**src/rtl/inst_sequencer.sv**
```systemverilog
// Instruction fetch/sequencing stage: fetches words from a synchronous instruction memory,
// strips NOP/REPEAT/HALT, expands non-nesting REPEAT loops and hands the rest to the decoder.
module inst_sequencer #(
  parameter int unsigned ADDR_WIDTH = 10,
  parameter int unsigned INST_WIDTH = 32
) (
  input  logic                  clk,
  input  logic                  rst,
  input  logic                  start,
  input  logic [ADDR_WIDTH-1:0] start_addr,
  output logic                  busy,
  output logic                  done,
  output logic [ADDR_WIDTH-1:0] imem_addr,
  output logic                  imem_rd_en,
  input  logic [INST_WIDTH-1:0] imem_rdata,
  output logic [INST_WIDTH-1:0] inst,
  output logic                  inst_valid,
  input  logic                  inst_ready,
  output logic [15:0]           issued_count
);

  localparam int unsigned OP_WIDTH  = 4;
  localparam int unsigned REP_WIDTH = 12;
  localparam int unsigned LEN_WIDTH = 8;
  localparam int unsigned CNT_WIDTH = 16;

  localparam logic [OP_WIDTH-1:0] OP_NOP    = 4'd0;
  localparam logic [OP_WIDTH-1:0] OP_HALT   = 4'd9;
  localparam logic [OP_WIDTH-1:0] OP_REPEAT = 4'd10;

  typedef enum logic [1:0] {
    S_IDLE,
    S_FETCH,
    S_DECODE,
    S_ISSUE
  } state_t;

  state_t                  state, state_d;
  logic [ADDR_WIDTH-1:0]   pc, pc_d;
  logic [ADDR_WIDTH-1:0]   loop_start, loop_start_d;
  logic [ADDR_WIDTH-1:0]   loop_end, loop_end_d;
  logic [REP_WIDTH-1:0]    remaining, remaining_d;
  logic                    loop_active, loop_active_d;
  logic [CNT_WIDTH-1:0]    count_d;
  logic [INST_WIDTH-1:0]   inst_d;
  logic                    done_d;

  logic [ADDR_WIDTH-1:0]   adv_pc;
  logic [REP_WIDTH-1:0]    adv_remaining;
  logic                    adv_active;

  logic [OP_WIDTH-1:0]     opcode;
  logic [REP_WIDTH-1:0]    rep_n;
  logic [LEN_WIDTH-1:0]    rep_l;

  assign opcode    = imem_rdata[INST_WIDTH-1 -: OP_WIDTH];
  assign rep_n     = imem_rdata[27:16];
  assign rep_l     = imem_rdata[15:8];
  assign imem_addr = pc;

  // Sequential PC update: jump back at the body end while iterations remain.
  always_comb begin
    adv_pc        = pc + ADDR_WIDTH'(1);
    adv_remaining = remaining;
    adv_active    = loop_active;
    if (loop_active && (pc == loop_end)) begin
      if (remaining != '0) begin
        adv_pc        = loop_start;
        adv_remaining = remaining - REP_WIDTH'(1);
      end else begin
        adv_active = 1'b0;
      end
    end
  end

  // Next-state and datapath updates.
  always_comb begin
    state_d       = state;
    pc_d          = pc;
    loop_start_d  = loop_start;
    loop_end_d    = loop_end;
    remaining_d   = remaining;
    loop_active_d = loop_active;
    count_d       = issued_count;
    inst_d        = inst;
    done_d        = 1'b0;

    case (state)
      S_IDLE: begin
        // A start coinciding with the done pulse is dropped.
        if (start && !done) begin
          pc_d          = start_addr;
          count_d       = '0;
          loop_active_d = 1'b0;
          remaining_d   = '0;
          state_d       = S_FETCH;
        end
      end
      S_FETCH: begin
        state_d = S_DECODE;
      end
      S_DECODE: begin
        inst_d = imem_rdata;
        case (opcode)
          OP_HALT: begin
            done_d        = 1'b1;
            loop_active_d = 1'b0;
            state_d       = S_IDLE;
          end
          OP_NOP: begin
            pc_d          = adv_pc;
            remaining_d   = adv_remaining;
            loop_active_d = adv_active;
            state_d       = S_FETCH;
          end
          OP_REPEAT: begin
            if ((rep_n == '0) || (rep_l == '0) || loop_active) begin
              pc_d          = adv_pc;
              remaining_d   = adv_remaining;
              loop_active_d = adv_active;
            end else begin
              loop_start_d  = pc + ADDR_WIDTH'(1);
              loop_end_d    = pc + ADDR_WIDTH'(rep_l);
              remaining_d   = rep_n - REP_WIDTH'(1);
              loop_active_d = 1'b1;
              pc_d          = pc + ADDR_WIDTH'(1);
            end
            state_d = S_FETCH;
          end
          default: begin
            state_d = S_ISSUE;
          end
        endcase
      end
      S_ISSUE: begin
        if (inst_ready) begin
          count_d       = issued_count + CNT_WIDTH'(1);
          pc_d          = adv_pc;
          remaining_d   = adv_remaining;
          loop_active_d = adv_active;
          state_d       = S_FETCH;
        end
      end
      default: begin
        state_d = S_IDLE;
      end
    endcase
  end

  // State register.
  always_ff @(posedge clk or posedge rst) begin
    if (rst) begin
      state <= S_IDLE;
    end else begin
      state <= state_d;
    end
  end

  // Datapath and registered outputs, decoded from the next state.
  always_ff @(posedge clk or posedge rst) begin
    if (rst) begin
      pc           <= '0;
      loop_start   <= '0;
      loop_end     <= '0;
      remaining    <= '0;
      loop_active  <= 1'b0;
      issued_count <= '0;
      inst         <= '0;
      done         <= 1'b0;
      busy         <= 1'b0;
      imem_rd_en   <= 1'b0;
      inst_valid   <= 1'b0;
    end else begin
      pc           <= pc_d;
      loop_start   <= loop_start_d;
      loop_end     <= loop_end_d;
      remaining    <= remaining_d;
      loop_active  <= loop_active_d;
      issued_count <= count_d;
      inst         <= inst_d;
      done         <= done_d;
      busy         <= (state_d != S_IDLE);
      imem_rd_en   <= (state_d == S_FETCH);
      inst_valid   <= (state_d == S_ISSUE);
    end
  end

endmodule

```
**config.mk**
```make
export PLATFORM = ihp-sg13g2
export DESIGN_NAME = inst_sequencer
export DESIGN_NICKNAME = d
export VERILOG_FILES = /design/src/rtl/inst_sequencer.sv
export SDC_FILE = /design/constraint.sdc
export NUM_CORES = 1
export LEC_CHECK = 0
export ABC_AREA = 1
export BUFFER_PORTS_ARGS = -buffer_cell sg13g2_buf_4
export CAP_MARGIN = 0
export CORE_ASPECT_RATIO = 1.5
export CORE_MARGIN = 20
export CORE_UTILIZATION = 35
export DETAILED_ROUTE_END_ITERATION = 16
export REMOVE_ABC_BUFFERS = 1
export SLEW_MARGIN = 15
export SYNTH_ARGS = -nofsm -noshare
export SYNTH_HDL_FRONTEND = slang
export SYNTH_SLANG_ARGS = --single-unit
export TNS_END_PERCENT = 1
```
**constraint.sdc**
```tcl
create_clock -name clk -period 2.4 [get_ports clk]
set_input_delay 0.48 -clock clk [delete_from_list [all_inputs] [get_ports clk]]
set_output_delay 0.48 -clock clk [all_outputs]
set_load 0.05 [all_outputs]
```
# Yosys cells after proc, flatten, opt, wreduce, memory -nomap -nowiden
# Index checks and enable logic that the tools add are counted.
[word_totals] elab_cells=78 romBits=0 latch_bits=0 mem_bits_rw=0 mem_count=0 output_inout_bits=62 reg_bits=97
[classes] add_sub_neg=5 multipliers=0 n_mux=30 div=0 magnitude_cmp=0 bitwise_logic=1 n_shift=0 n_eq_ne=12 n_reduce_logical=18
[op_table] operator="12-bit 2-to-1 mux" count=5
[op_table] operator="10-bit 2-to-1 mux" count=5
[op_table] operator="12-bit case mux with 3 select lines" count=1
[op_table] operator="16-bit 2-to-1 mux" count=2
[op_table] operator="16-bit case mux with 2 select lines" count=1
[op_table] operator="10-bit case mux with 3 select lines" count=1
[op_table] operator="12-bit case mux with 2 select lines" count=1
[op_table] operator="12-bit by 1-bit subtractor with 12-bit output, second input constant" count=2
[op_table] operator="10-bit case mux with 2 select lines" count=1
[op_table] operator="16-bit by 1-bit adder with 16-bit output, second input constant" count=1
[op_table] operator="12-bit zero test" count=1
[op_table] operator="12-bit nonzero test" count=1
[op_table] operator="10-bit by 1-bit adder with 10-bit output, second input constant" count=1
[op_table] operator="10-bit by 8-bit adder with 10-bit output" count=1
[op_table] operator="10-bit equality test" count=1
[op_table] operator="4-bit equality test, second input constant" count=2
[op_table] operator="8-bit zero test" count=1
[op_table] operator="2-bit case mux with 4 select lines" count=1
[op_table] operator="4-bit AND reduction" count=2
[op_table] operator="1-bit 2-to-1 mux" count=7
[op_table] operator="2-bit equality test, second input constant" count=3
[op_table] operator="1-bit case mux with 3 select lines" count=2
[op_table] operator="3-bit AND reduction" count=2
[op_table] operator="2-bit by 1-bit equality test with 1-bit output, second input constant" count=2
[op_table] operator="14 further kinds" count=19

# Logic depth before layout (Yosys ltp)
# Gate-level depths: netlist of the first run.
[depth] ltp_word=6 mapped_depth=16

# Least setup slack after synthesis of the first run
# Ideal clock, no wire load.
[synth_path] kind="input to register" from="in imem_rdata[16]" to="reg remaining[1]" path_slack_ns=0.640 arrival_time_ns=1.632 setup_time_ns=0.128 stages=16 path_cell_list="nor3_2 > nand2_2 > nor2_2 > nand2_2 > nor2_2 > nand4_1 > nor2_2 > inv_2 > nor2_2 > nor2b_2 > nand2_2 > buf_8 > inv_8 > buf_8 > a21oi_2 > a22oi_1"
[synth_via] elab_chain_cells=6 word_cells_on_any_way=7 classes_between="1 x add/sub; 3 x mux; 3 x reduce/logical"
[synth_rtl] item="from (decl)" line_no="15" text="input logic [INST_WIDTH-1:0] imem_rdata,"
[synth_rtl] item="parallel branches: the longest is 3 deep, another holds 12-bit by 1-bit subtractor with 12-bit output"
[synth_rtl] item="12-bit 2-to-1 mux *" line_no="117" text="if ((rep_n == '0) || (rep_l == '0) || loop_active) begin"
[synth_rtl] item="12-bit case mux with 2 select lines *" line_no="104" text="case (opcode)"
[synth_rtl] item="12-bit case mux with 3 select lines *" line_no="88" text="case (state)"
[synth_rtl] item="to (signal assigned)" line_no="177" text="remaining <= remaining_d;"
[synth_rtl] item="to (decl)" line_no="42" text="logic [REP_WIDTH-1:0] remaining, remaining_d;"
# Mark *: on every way between the ends.
# A chain may end at the register's enable or synchronous reset.

# Final worst setup path of the first run
[layout_path] from="in imem_rdata[16]" to="reg loop_end[3]"
[layout_via] elab_chain_cells=5
[layout_rtl] item="12-bit zero test" line_no="117"
[layout_rtl] item="1-bit logical OR (2 in series)" line_no="117"
[layout_rtl] item="1-bit NOT (no source line)"
[layout_rtl] item="3-bit AND reduction (no source line)"
[layout_rtl] item="to (signal assigned)" line_no="176" text="loop_end <= loop_end_d;"
[layout_rtl] item="to (decl)" line_no="41" text="logic [ADDR_WIDTH-1:0] loop_end, loop_end_d;"
# No other way between the ends.

==> flow_metrics.tcl, run 1 <==
set metrics [dict create \
    cpLargestDelayFamily "simple AND/OR/NAND/NOR gates" \
    drc 0 \
    ant_nets 0 \
    hpwl_um 16600 \
    max_slew_margin 0.886 \
    drive_gt1_frac 0.208 \
    finalHoldViolCount 0 \
    dp_slack_ps 239 \
    grt-ovfl-total 0 \
    grt_pass1_wl_um 31700 \
    grt.total_usage 0.0662 \
    cts_tree "done" \
    crit_slowest_cell "nand4_1" \
    use_metal3 0.0929 \
    nNetsFinal 816 \
    period_share 0.765 \
    first_global_vias 4676 \
    ff_latch_area_mm2 0.00475 \
    p_int_uw 5240 \
    postCtsSetupRepairBufs 0 \
    power_frac_comb 0.375 \
    htree_levels 4 \
    worst-path-buf-inv 4 \
    wl_per_cell_um 26.0 \
    vias 4597 \
    grt_max_degree 17 \
    crit_top_cell "nor2_2" \
    seq_area_frac_synth 0.488 \
    clock_sinks 97 \
    antenna_found_initial 0 \
    final_util 0.445 \
    power_uw 7910 \
    status "complete, but fails checks" \
    row_count 53 \
    hold_class "reg -> reg" \
    numCtsBuffers 17 \
    endpoint_kind "flip-flop" \
    setup_violations 0 \
    critPathArrivalTime_ps 2010 \
    path_cells "buf_4 -> nor3_2 -> nand2_2 -> nor2_2 -> nand2_2 -> nor2_2 -> nand4_1 -> nor2_2 -> inv_2 -> nor2_2 -> nor2b_2 -> nand2_2 -> buf_2 -> buf_1 -> nor2b_1 -> o21ai_1 -> o21ai_1" \
    avgViaCountPerCell 5.87 \
    sw_frac_of_total 0.337 \
    synthCells 623 \
    drt_iter0_markers 219 \
    violations "fanout limit" \
    crit_required_ps 2570 \
    setup_ws_ps 564 \
    clk_pin_slew_ps 30 \
    synth_ff_type "dfrbpq_1" \
    fillers 1656 \
    n_tap_cell 0 \
    synth_area_mm2 0.00974 \
    cts_resized 0 \
    skew_ps 3.06 \
    crit_type "in -> reg" \
    placed_cell_area_mm2 0.0113 \
    final_area_mm2 0.0121 \
    coreArea_mm2 0.0272 \
    areaGrowthSynthToFinish_pct 24.5 \
    yosys.cell_types.count 36 \
    rsz0062_at_grt "false" \
    crit_fanout 8 \
    drv_cap 0 \
    drv_fanout 1 \
    max_freq_mhz 545 \
    io_pins 108 \
    clkPwrFrac 0.193 \
    multi_input_area_mm2 0.00418 \
    crit_path_start_kind "primary input" \
    wl_um 20400 \
    p_sw_uw 2670 \
    first_pass_iters 5 \
    power.density_mw_per_mm2 653 \
    cts_max_path_buffers 2 \
    top_usage_layer "Metal2" \
    crit_start "imem_rdata[16]" \
    antenna_cells 0 \
    avgSynthCellArea_um2 15.6 \
    initial_core_util 0.358 \
    p_seq_frac 0.433 \
    cts_root_buf "buf_8" \
    port_buffers 107 \
    grtUsagemetal4 0 \
    die_w_um 176 \
    slew_viol_final 0 \
    synth_warnings 1 \
    ir_drop_v 0.0138 \
    routabilityCongestion 0.523 \
    tightest_slew_ps 287 \
    grt_use_metal2 0.183 \
    clk_latency_ps 300 \
    fin_crit_ps 1840 \
    hp-start "loop_start[8]" \
    leakage_uw 1.02 \
    ys_ff_latch 97 \
    die-area_mm2 0.0430 \
    worstReg2RegStart "imem_addr[0]" \
    ctsHoldBuffers 0 \
    die_y_um 244 \
    critPathMaxStageDelay_ps 210 \
]
-- through the flow --
step | TNS [ps] | instances | hold WS [ps]
after floorplan | -15710 | 598 | 270
after global placement | 0 | 751 | 283
after detailed placement | 0 | 751 | 286
after CTS | 0 | 783 | 294
after global routing | 0 | 783 | 311
final | 0 | 783 | 292
-- path summary, 6_finish.rpt --
kind / slack, ps / depth (start not counted) / to
setup / recovery: 560 / 17 / loop_end[3]
hold / removal: 290 / 2 / loop_start[8]
setup reg to reg: 580 / 11 / imem_addr[5]
hold reg to reg: 290 / 2 / loop_start[8]
max in group asynchronous: 1250 / 5 / inst[18]
min in group asynchronous: 540 / 2 / inst[25]
-- tightest hold or removal path, delay by kind of cell (launching register included) --
kind,cells,cell delay (ps)
buffers and inverters,1,40
flip-flops,1,170
AO/OA/AOI/OAI,1,50
-- power by group through the flow --
stage	Clock [uW]	Sequential, uW	Combinational (uW)
2_1_floorplan	0	3990	1410
3_3_place_gp	0	3440	2980
3_5_place_dp	0	3450	2980
4_1_cts	1560	3440	3000
5_1_grt	1620	3490	3260
6_report	1520	3420	2960
-- state kept, by name, indices dropped and copies added (netlist names) --
| name | count |
|---|---|
| inst | 32 |
| issued_count | 16 |
| remaining | 12 |
| imem_addr | 10 |
| loop_end | 10 |
| loop_start | 10 |
| state | 2 |
| busy | 1 |
| done | 1 |
| imem_rd_en | 1 |
| inst_valid | 1 |
| loop_active | 1 |
-- area by class of cell --
type / count / area share
inverters: 82 / 0.0389
flip-flops and latches: 97 / 0.392
multi-input cells: 419 / 0.345
clock buffers: 17 / 0.0618
repair buffers: 153 / 0.156
clock inverters: 15 / 0.00674
-- logic make-up (layout without fill, tap and decap cells) --
kind of cell           Yosys count  in the layout  share of synthesized area
AND/OR/NAND/NOR                237            237                      0.212
AO/OA/AOI/OAI                  125            125                      0.124
flip-flops                      97             97                      0.488
multiplexers                    22             22                     0.0412
buffers and inverters          107            267                     0.0831
XOR/XNOR                        35             35                     0.0522
-- metal layers --
layer / routed length [um] / share of wire
Metal2: 11700 / 0.57
Metal3: 8090 / 0.40
Metal4: 593 / 0.029
Metal5: 0 / 0
-- Yosys cell counts, types with 8 or more instances --
cell | number | area share
nand3_1 | 22 | 0.020
dfrbpq_1 | 97 | 0.49
nor3_1 | 17 | 0.016
nor2_1 | 68 | 0.051
nor4_1 | 10 | 0.011
a21oi_1 | 66 | 0.061
nand2_1 | 57 | 0.042
xnor2_1 | 25 | 0.037
o21ai_1 | 32 | 0.030
xor2_1 | 10 | 0.015
mux2_1 | 21 | 0.039
nand2_2 | 15 | 0.017
inv_1 | 78 | 0.044
nand4_1 | 12 | 0.013
nor2b_1 | 8 | 0.0075
a22oi_1 | 19 | 0.021
buf_1 | 10 | 0.0075
-- layout by cell type (no fill, tap or decap), types with 4 or more instances in the layout --
cell type and n:
buf_4 107, dfrbpq_1 97, inv_1 93, nor2_1 68
a21oi_1 66, nand2_1 57, buf_1 45, o21ai_1 32
xnor2_1 25, nand3_1 22, mux2_1 21, a22oi_1 19
nor3_1 17, buf_16 16, nand2_2 15, nand4_1 12
nor4_1 10, xor2_1 10, nor2b_1 8, nor2_2 7
nand2b_1 6, a21oi_2 5, nor3_2 4
No activity file was read; power rests on OpenSTA's default activity.
==> run 2: changes to the inputs <==
--- a/config.mk
+++ b/config.mk
@@ -5,7 +5,7 @@
 export SDC_FILE = /design/constraint.sdc
 export NUM_CORES = 1
 export LEC_CHECK = 0
-export ABC_AREA = 1
+export ABC_AREA = 0
 export BUFFER_PORTS_ARGS = -buffer_cell sg13g2_buf_4
 export CAP_MARGIN = 0
 export CORE_ASPECT_RATIO = 1.5
==> constraint.sdc (replaced) <==
create_clock -name clk -period 1.7 [get_ports clk]
set_input_delay 0.34 -clock clk [delete_from_list [all_inputs] [get_ports clk]]
set_output_delay 0.34 -clock clk [all_outputs]
set_load 0.05 [all_outputs]
==> run 2 against run 1 <==
  * The run still ends with fanout limit unresolved
  * Register-to-register slack got worse by 470 ps
  * Final area increased by 2.0%
  * Combinational power increased by 38%
  * Via count decreased by 1.0%
  * Hold slack got worse by 57 ps
  * Critical path type is now reg -> reg
  * Largest cell class unchanged
  * Largest power group unchanged
  * Highest routed layer unchanged
==> flow_metrics.tcl, run 2 <==
set metrics [dict create \
    status "complete, but fails checks" \
    violations "fanout limit" \
    n_tap_cell 0 \
    initial_core_util 0.358 \
    grt_pass1_wl_um 32400 \
    seq_area_frac_synth 0.488 \
    tightest_slew_ps 257 \
    power_frac_comb 0.375 \
    top_regs "inst: 32 flops, issued_count: 16 flops, remaining: 12 flops" \
    cts_root_buf "buf_8" \
    period_share 0.935 \
    clock_sinks 97 \
    hp-start "imem_rdata[1]" \
    port_buffers 107 \
    synthTopCellsByCount "dfrbpq_1 (97), mux2_1 (50), o21ai_1 (49)" \
    clk_pin_slew_ps 30 \
    fin_setup_tns_ps 0 \
    hold_depth 2 \
    setup_violations 0 \
    netlist.area_leader.share 0.488 \
    htree_levels 4 \
    skew_ps 13.0 \
    largest_reg_flops 32 \
    drive_gt1_frac 0.216 \
    avgSynthCellArea_um2 17.7 \
    row_count 53 \
    cts_resized 0 \
    cts_tree "done" \
    max_freq_mhz 629 \
    grt_max_degree 17 \
    fillers 1624 \
    routabilityCongestion 0.532 \
    synth_area_mm2 0.00974 \
    clkPwrFrac 0.198 \
    die_y_um 244 \
    first_global_vias 4796 \
    synth.area.top_cells "dfrbpq_1 (49%), mux2_1 (9.3%), xnor2_1 (5.5%)" \
    hpwl_um 16600 \
    final_common_cell "buf_4" \
    hold_class "in -> reg" \
    synthCells 550 \
    critPathArrivalTime_ps 1770 \
    mostFrequentLayoutCells "buf_4 (111), dfrbpq_1 (97), buf_1 (60)" \
    crit_required_ps 1880 \
    ant_nets 0 \
    multi_input_area_mm2 0.00440 \
    yosysMostFrequentCell "dfrbpq_1" \
    first_pass_iters 4 \
    crit_type "reg -> reg" \
    yosysTopAreaCell "dfrbpq_1" \
    min_to "inst[1]" \
    crit_fanout 6 \
    p_sw_uw 3480 \
    grt.total_usage 0.0670 \
    antenna_cells 0 \
    final_cells 732 \
    synth_warnings 1 \
    areaGrowthSynthToFinish_pct 26.9 \
    slew_viol_final 0 \
    max_slew_margin 0.897 \
    nNetsFinal 765 \
    drv_fanout 1 \
    rrSetupSlack_ps 110 \
    power.density_mw_per_mm2 880 \
    ctsHoldBuffers 0 \
    avgViaCountPerCell 6.22 \
    p_seq_frac 0.427 \
    ff_latch_area_mm2 0.00475 \
    r2r_cells 9 \
    antenna_found_initial 0 \
    wl_um 21000 \
    worstReg2RegStart "imem_addr[5]" \
    crit_start "imem_addr[5]" \
    die_w_um 176 \
    clk_latency_ps 300 \
    drt_iter0_markers 225 \
    die-area_mm2 0.0431 \
    finalHoldViolCount 0 \
    endpoint_kind "flip-flop" \
    vias 4550 \
    p_int_uw 7400 \
    leakage_uw 1.01 \
    yosys.cell_types.count 32 \
    ys_ff_latch 97 \
    synth_ff_type "dfrbpq_1" \
    grt-ovfl-total 0 \
    top_register "inst" \
    crit_path_start_kind "flip-flop" \
    whs_ps 235 \
    drc 0 \
    postCtsSetupRepairBufs 0 \
    sw_frac_of_total 0.320 \
    dp.cells 700 \
    ir_drop_v 0.0114 \
    fin_crit_ps 1590 \
    coreArea_mm2 0.0272 \
    wl_per_cell_um 28.7 \
    drv_cap 0 \
    io_pins 108 \
    numCtsBuffers 17 \
    cts_max_path_buffers 2 \
    reg2reg_to "remaining[1]" \
]
## run 2: cell count changes after synthesis, sizes merged, moves of 28 or more
cell / before / now
nand2: 72 / 38
nor2: 75 / 41
inv: 82 / 20
mux2: 22 / 50
a21oi: 71 / 30
## run 2: power by group through the flow
| stage | registers [uW] | logic (uW) | clock network, uW |
|---|---|---|---|
| after CTS | 4660 | 4100 | 2210 |
| after floorplan | 5580 | 1640 | 0 |
| after detailed placement | 4670 | 4080 | 0 |
| after global placement | 4660 | 4010 | 0 |
| after global routing | 4730 | 4400 | 2300 |
| final | 4650 | 4080 | 2160 |
## run 2: worst max-delay path by stage
stage	cells past startpoint	to	slack, ps
2_1_floorplan	5	remaining[9]	-1270
3_3_place_gp	9	remaining[8]	-10
3_5_place_dp	9	remaining[8]	-70
4_1_cts	9	imem_addr[6]	80
5_1_grt	9	imem_addr[6]	-10
6_report	9	remaining[1]	110
## run 2: routing by layer
layer | wire [um] | global-route usage
Metal3 | 8690 | 0.0961
Metal2 | 11500 | 0.182
Metal5 | 0 | 0
Metal4 | 845 | 0.000427
## run 2: cell type report
class                           count  share of cell area
Clock inverter                     15             0.00660
Timing Repair Buffer              191               0.184
Clock buffer                       17              0.0606
Sequential cell                    97               0.384
Multi-Input combinational cell    392               0.356
Inverter                           20             0.00880
## run 2: worst max-delay path, stage by stage, from the launching register on
cell,delay [ps]
dfrbpq_1,250
xnor2_1,150
nand4_1,130
or4_1,300
nor3_2,100
buf_2,140
a21oi_2,110
buf_1,120
a22oi_1,100
o21ai_1,70
## run 2: cells by family (layout without fill, tap and decap cells)
logic type / Yosys count / in the layout / synth area share
AOI/OAI and AO/OA: 105 / 105 / 0.107
xor gates and xnor gates: 55 / 55 / 0.0820
buffers and inverters: 61 / 243 / 0.0637
DFF: 97 / 97 / 0.488
muxes: 50 / 50 / 0.0931
and+or+nand+nor: 182 / 182 / 0.167
## run 2: metrics by stage
step	util	power, uW	instance area (um^2)	worst slack, ps
3_5_place_dp	0.423	8750	11500	-68.1
5_1_grt	0.454	11400	12400	-12.6
3_3_place_gp	0.423	8670	11500	-11.1
4_1_cts	0.453	11000	12300	79.8
6_report	0.454	10900	12400	111
2_1_floorplan	-	7220	9230	-1270
==> run 3: changes to the inputs <==
==> constraint.sdc (replaced) <==
create_clock -name clk -period 1.32 [get_ports clk]
set_input_delay 0.264 -clock clk [delete_from_list [all_inputs] [get_ports clk]]
set_output_delay 0.264 -clock clk [all_outputs]
set_load 0.05 [all_outputs]
==> run 3 against run 2 <==
  * The flow finishes with violations (fanout limit, setup timing)
  * Clock power grew 29%
  * Critical path depth is the same
  * Clock skew shrank 8.7 ps
==> flow_metrics.tcl, run 3 (same netlist as run 2, synthesis figures left out) <==
set metrics [dict create \
    status "complete, but fails checks" \
    violations "fanout limit, setup timing" \
    tightest_slew_ps 301 \
    crit_type "reg -> reg" \
    dp_slack_ps -395 \
    first_pass_iters 4 \
    drv_cap 0 \
    crit_required_ps 1490 \
    fin_crit_ps 1570 \
    crit_start "imem_addr[4]" \
    die_y_um 244 \
    ant_nets 0 \
    critPathArrivalTime_ps 1740 \
    grt_pass1_wl_um 34500 \
    power_frac_comb 0.409 \
    cts_tree "done" \
    grt.total_usage 0.0709 \
    final_common_cell "buf_1" \
    ctsHoldBuffers 0 \
    io_pins 108 \
    initial_core_util 0.358 \
    clk_latency_ps 290 \
    port_buffers 107 \
    cts_max_path_buffers 2 \
    grt-ovfl-total 0 \
    reg2reg_to "remaining[6]" \
    mostFrequentLayoutCells "buf_1 (149), buf_4 (111), dfrbpq_1 (86)" \
    drt_iter0_markers 249 \
    max_freq_mhz 638 \
    grt_max_degree 17 \
    die_w_um 176 \
    setup_violations 28 \
    drv_fanout 1 \
    clkPwrFrac 0.189 \
    avgViaCountPerCell 5.93 \
    top_register "inst" \
    clock_sinks 97 \
    p_sw_uw 4760 \
    rrSetupSlack_ps -250 \
    largest_reg_flops 32 \
    first_global_vias 5095 \
    areaGrowthSynthToFinish_pct 38.2 \
    crit_end "remaining[6]" \
    crit_path_start_kind "flip-flop" \
    period_share 1.19 \
    slew_viol_final 0 \
    rsz0062_at_grt "true" \
    drc 0 \
    worstReg2RegStart "imem_addr[4]" \
    antenna_found_initial 0 \
    p_seq_frac 0.402 \
    power_uw 14700 \
    antenna_cells 0 \
    numCtsBuffers 17 \
    finalHoldViolCount 0 \
    top_regs "inst: 32 flops, issued_count: 16 flops, remaining: 12 flops" \
    ir_drop_v 0.0138 \
    power.density_mw_per_mm2 1090 \
    r2r_cells 9 \
    setup_ws_ps -247 \
    max_slew_margin 0.880 \
    clk_pin_slew_ps 30 \
    routabilityCongestion 0.533 \
    hpwl_um 17700 \
    skew_ps 4.31 \
    crit_fanout 3 \
    htree_levels 4 \
    whs_ps 160 \
    wl_per_cell_um 26.7 \
    n_tap_cell 0 \
    coreArea_mm2 0.0272 \
    leakage_uw 0.956 \
    drive_gt1_frac 0.249 \
    sw_frac_of_total 0.324 \
    cts_root_buf "buf_8" \
    endpoint_kind "flip-flop" \
    vias 4973 \
    hold_class "in -> reg" \
    nNetsFinal 872 \
    wl_um 22400 \
    hp-start "imem_rdata[7]" \
    p_int_uw 9950 \
    fin_setup_tns_ps -3470 \
    row_count 53 \
    die-area_mm2 0.0431 \
]
run 3: cell types whose count changed in the layout (fill, tap and decap cells not counted), sizes merged:
cell / delta
buf: +107
run 3: metrics by stage:
stage | utilization | cell area [um^2] | cells
2_1_floorplan | - | 9230 | 509
3_3_place_gp | 0.453 | 12300 | 795
5_1_grt | 0.495 | 13500 | 839
6_report | 0.495 | 13500 | 839
3_5_place_dp | 0.453 | 12300 | 795
4_1_cts | 0.489 | 13300 | 832
run 3: critical path: stages (launching register included):
cell	delay, ps
dfrbpq_1	190
xnor2_1	140
nand4_1	130
or4_1	300
nor3_2	130
nand3b_1	160
buf_2	130
o21ai_1	100
a21o_1	130
o21ai_1	50
run 3: metal layers:
metal / vias up / global-route usage / wire length, um
Metal3: 128 / 0.0980 / 8850
Metal4: 0 / 0.00288 / 708
Metal2: 2312 / 0.195 / 12800
Metal1: 2533 / - / -
Metal5: - / 0 / 0
run 3: worst min-delay path by stage:
stage | endpoint | cells past startpoint | slack, ps
CTS | inst[7] | 2 | 140
global route | inst[7] | 2 | 130
finish | inst[7] | 2 | 160
floorplan | remaining[8] | 2 | 260
detailed placement | inst[31] | 2 | 290
global placement | loop_end[4] | 2 | 280
run 3: repair_timing:
| item | in CTS | in global routing |
|---|---|---|
| pin swaps | 39 | 27 |
| resized for setup | 26 | 24 |
| setup endpoints to repair | 50 | 63 |
| setup buffers | 5 | 7 |
run 3: cell type report:
cell class	count	area (um^2)
clock inverter	15	81.6
timing repair buffer	298	3240
clock buffer	17	749
multi-input combinational	392	4510
fill	1583	13700
inverter	20	114
sequential	97	4770
run 3: power by group through the flow:
| stage | Clock, uW | Combinational, uW | Sequential (uW) |
|---|---|---|---|
| after floorplan | 0 | 2110 | 7190 |
| after global placement | 0 | 5640 | 5910 |
| after detailed placement | 0 | 5760 | 5930 |
| after CTS | 2820 | 5890 | 5930 |
| after global routing | 2950 | 6460 | 6010 |
| final | 2780 | 6030 | 5910 |
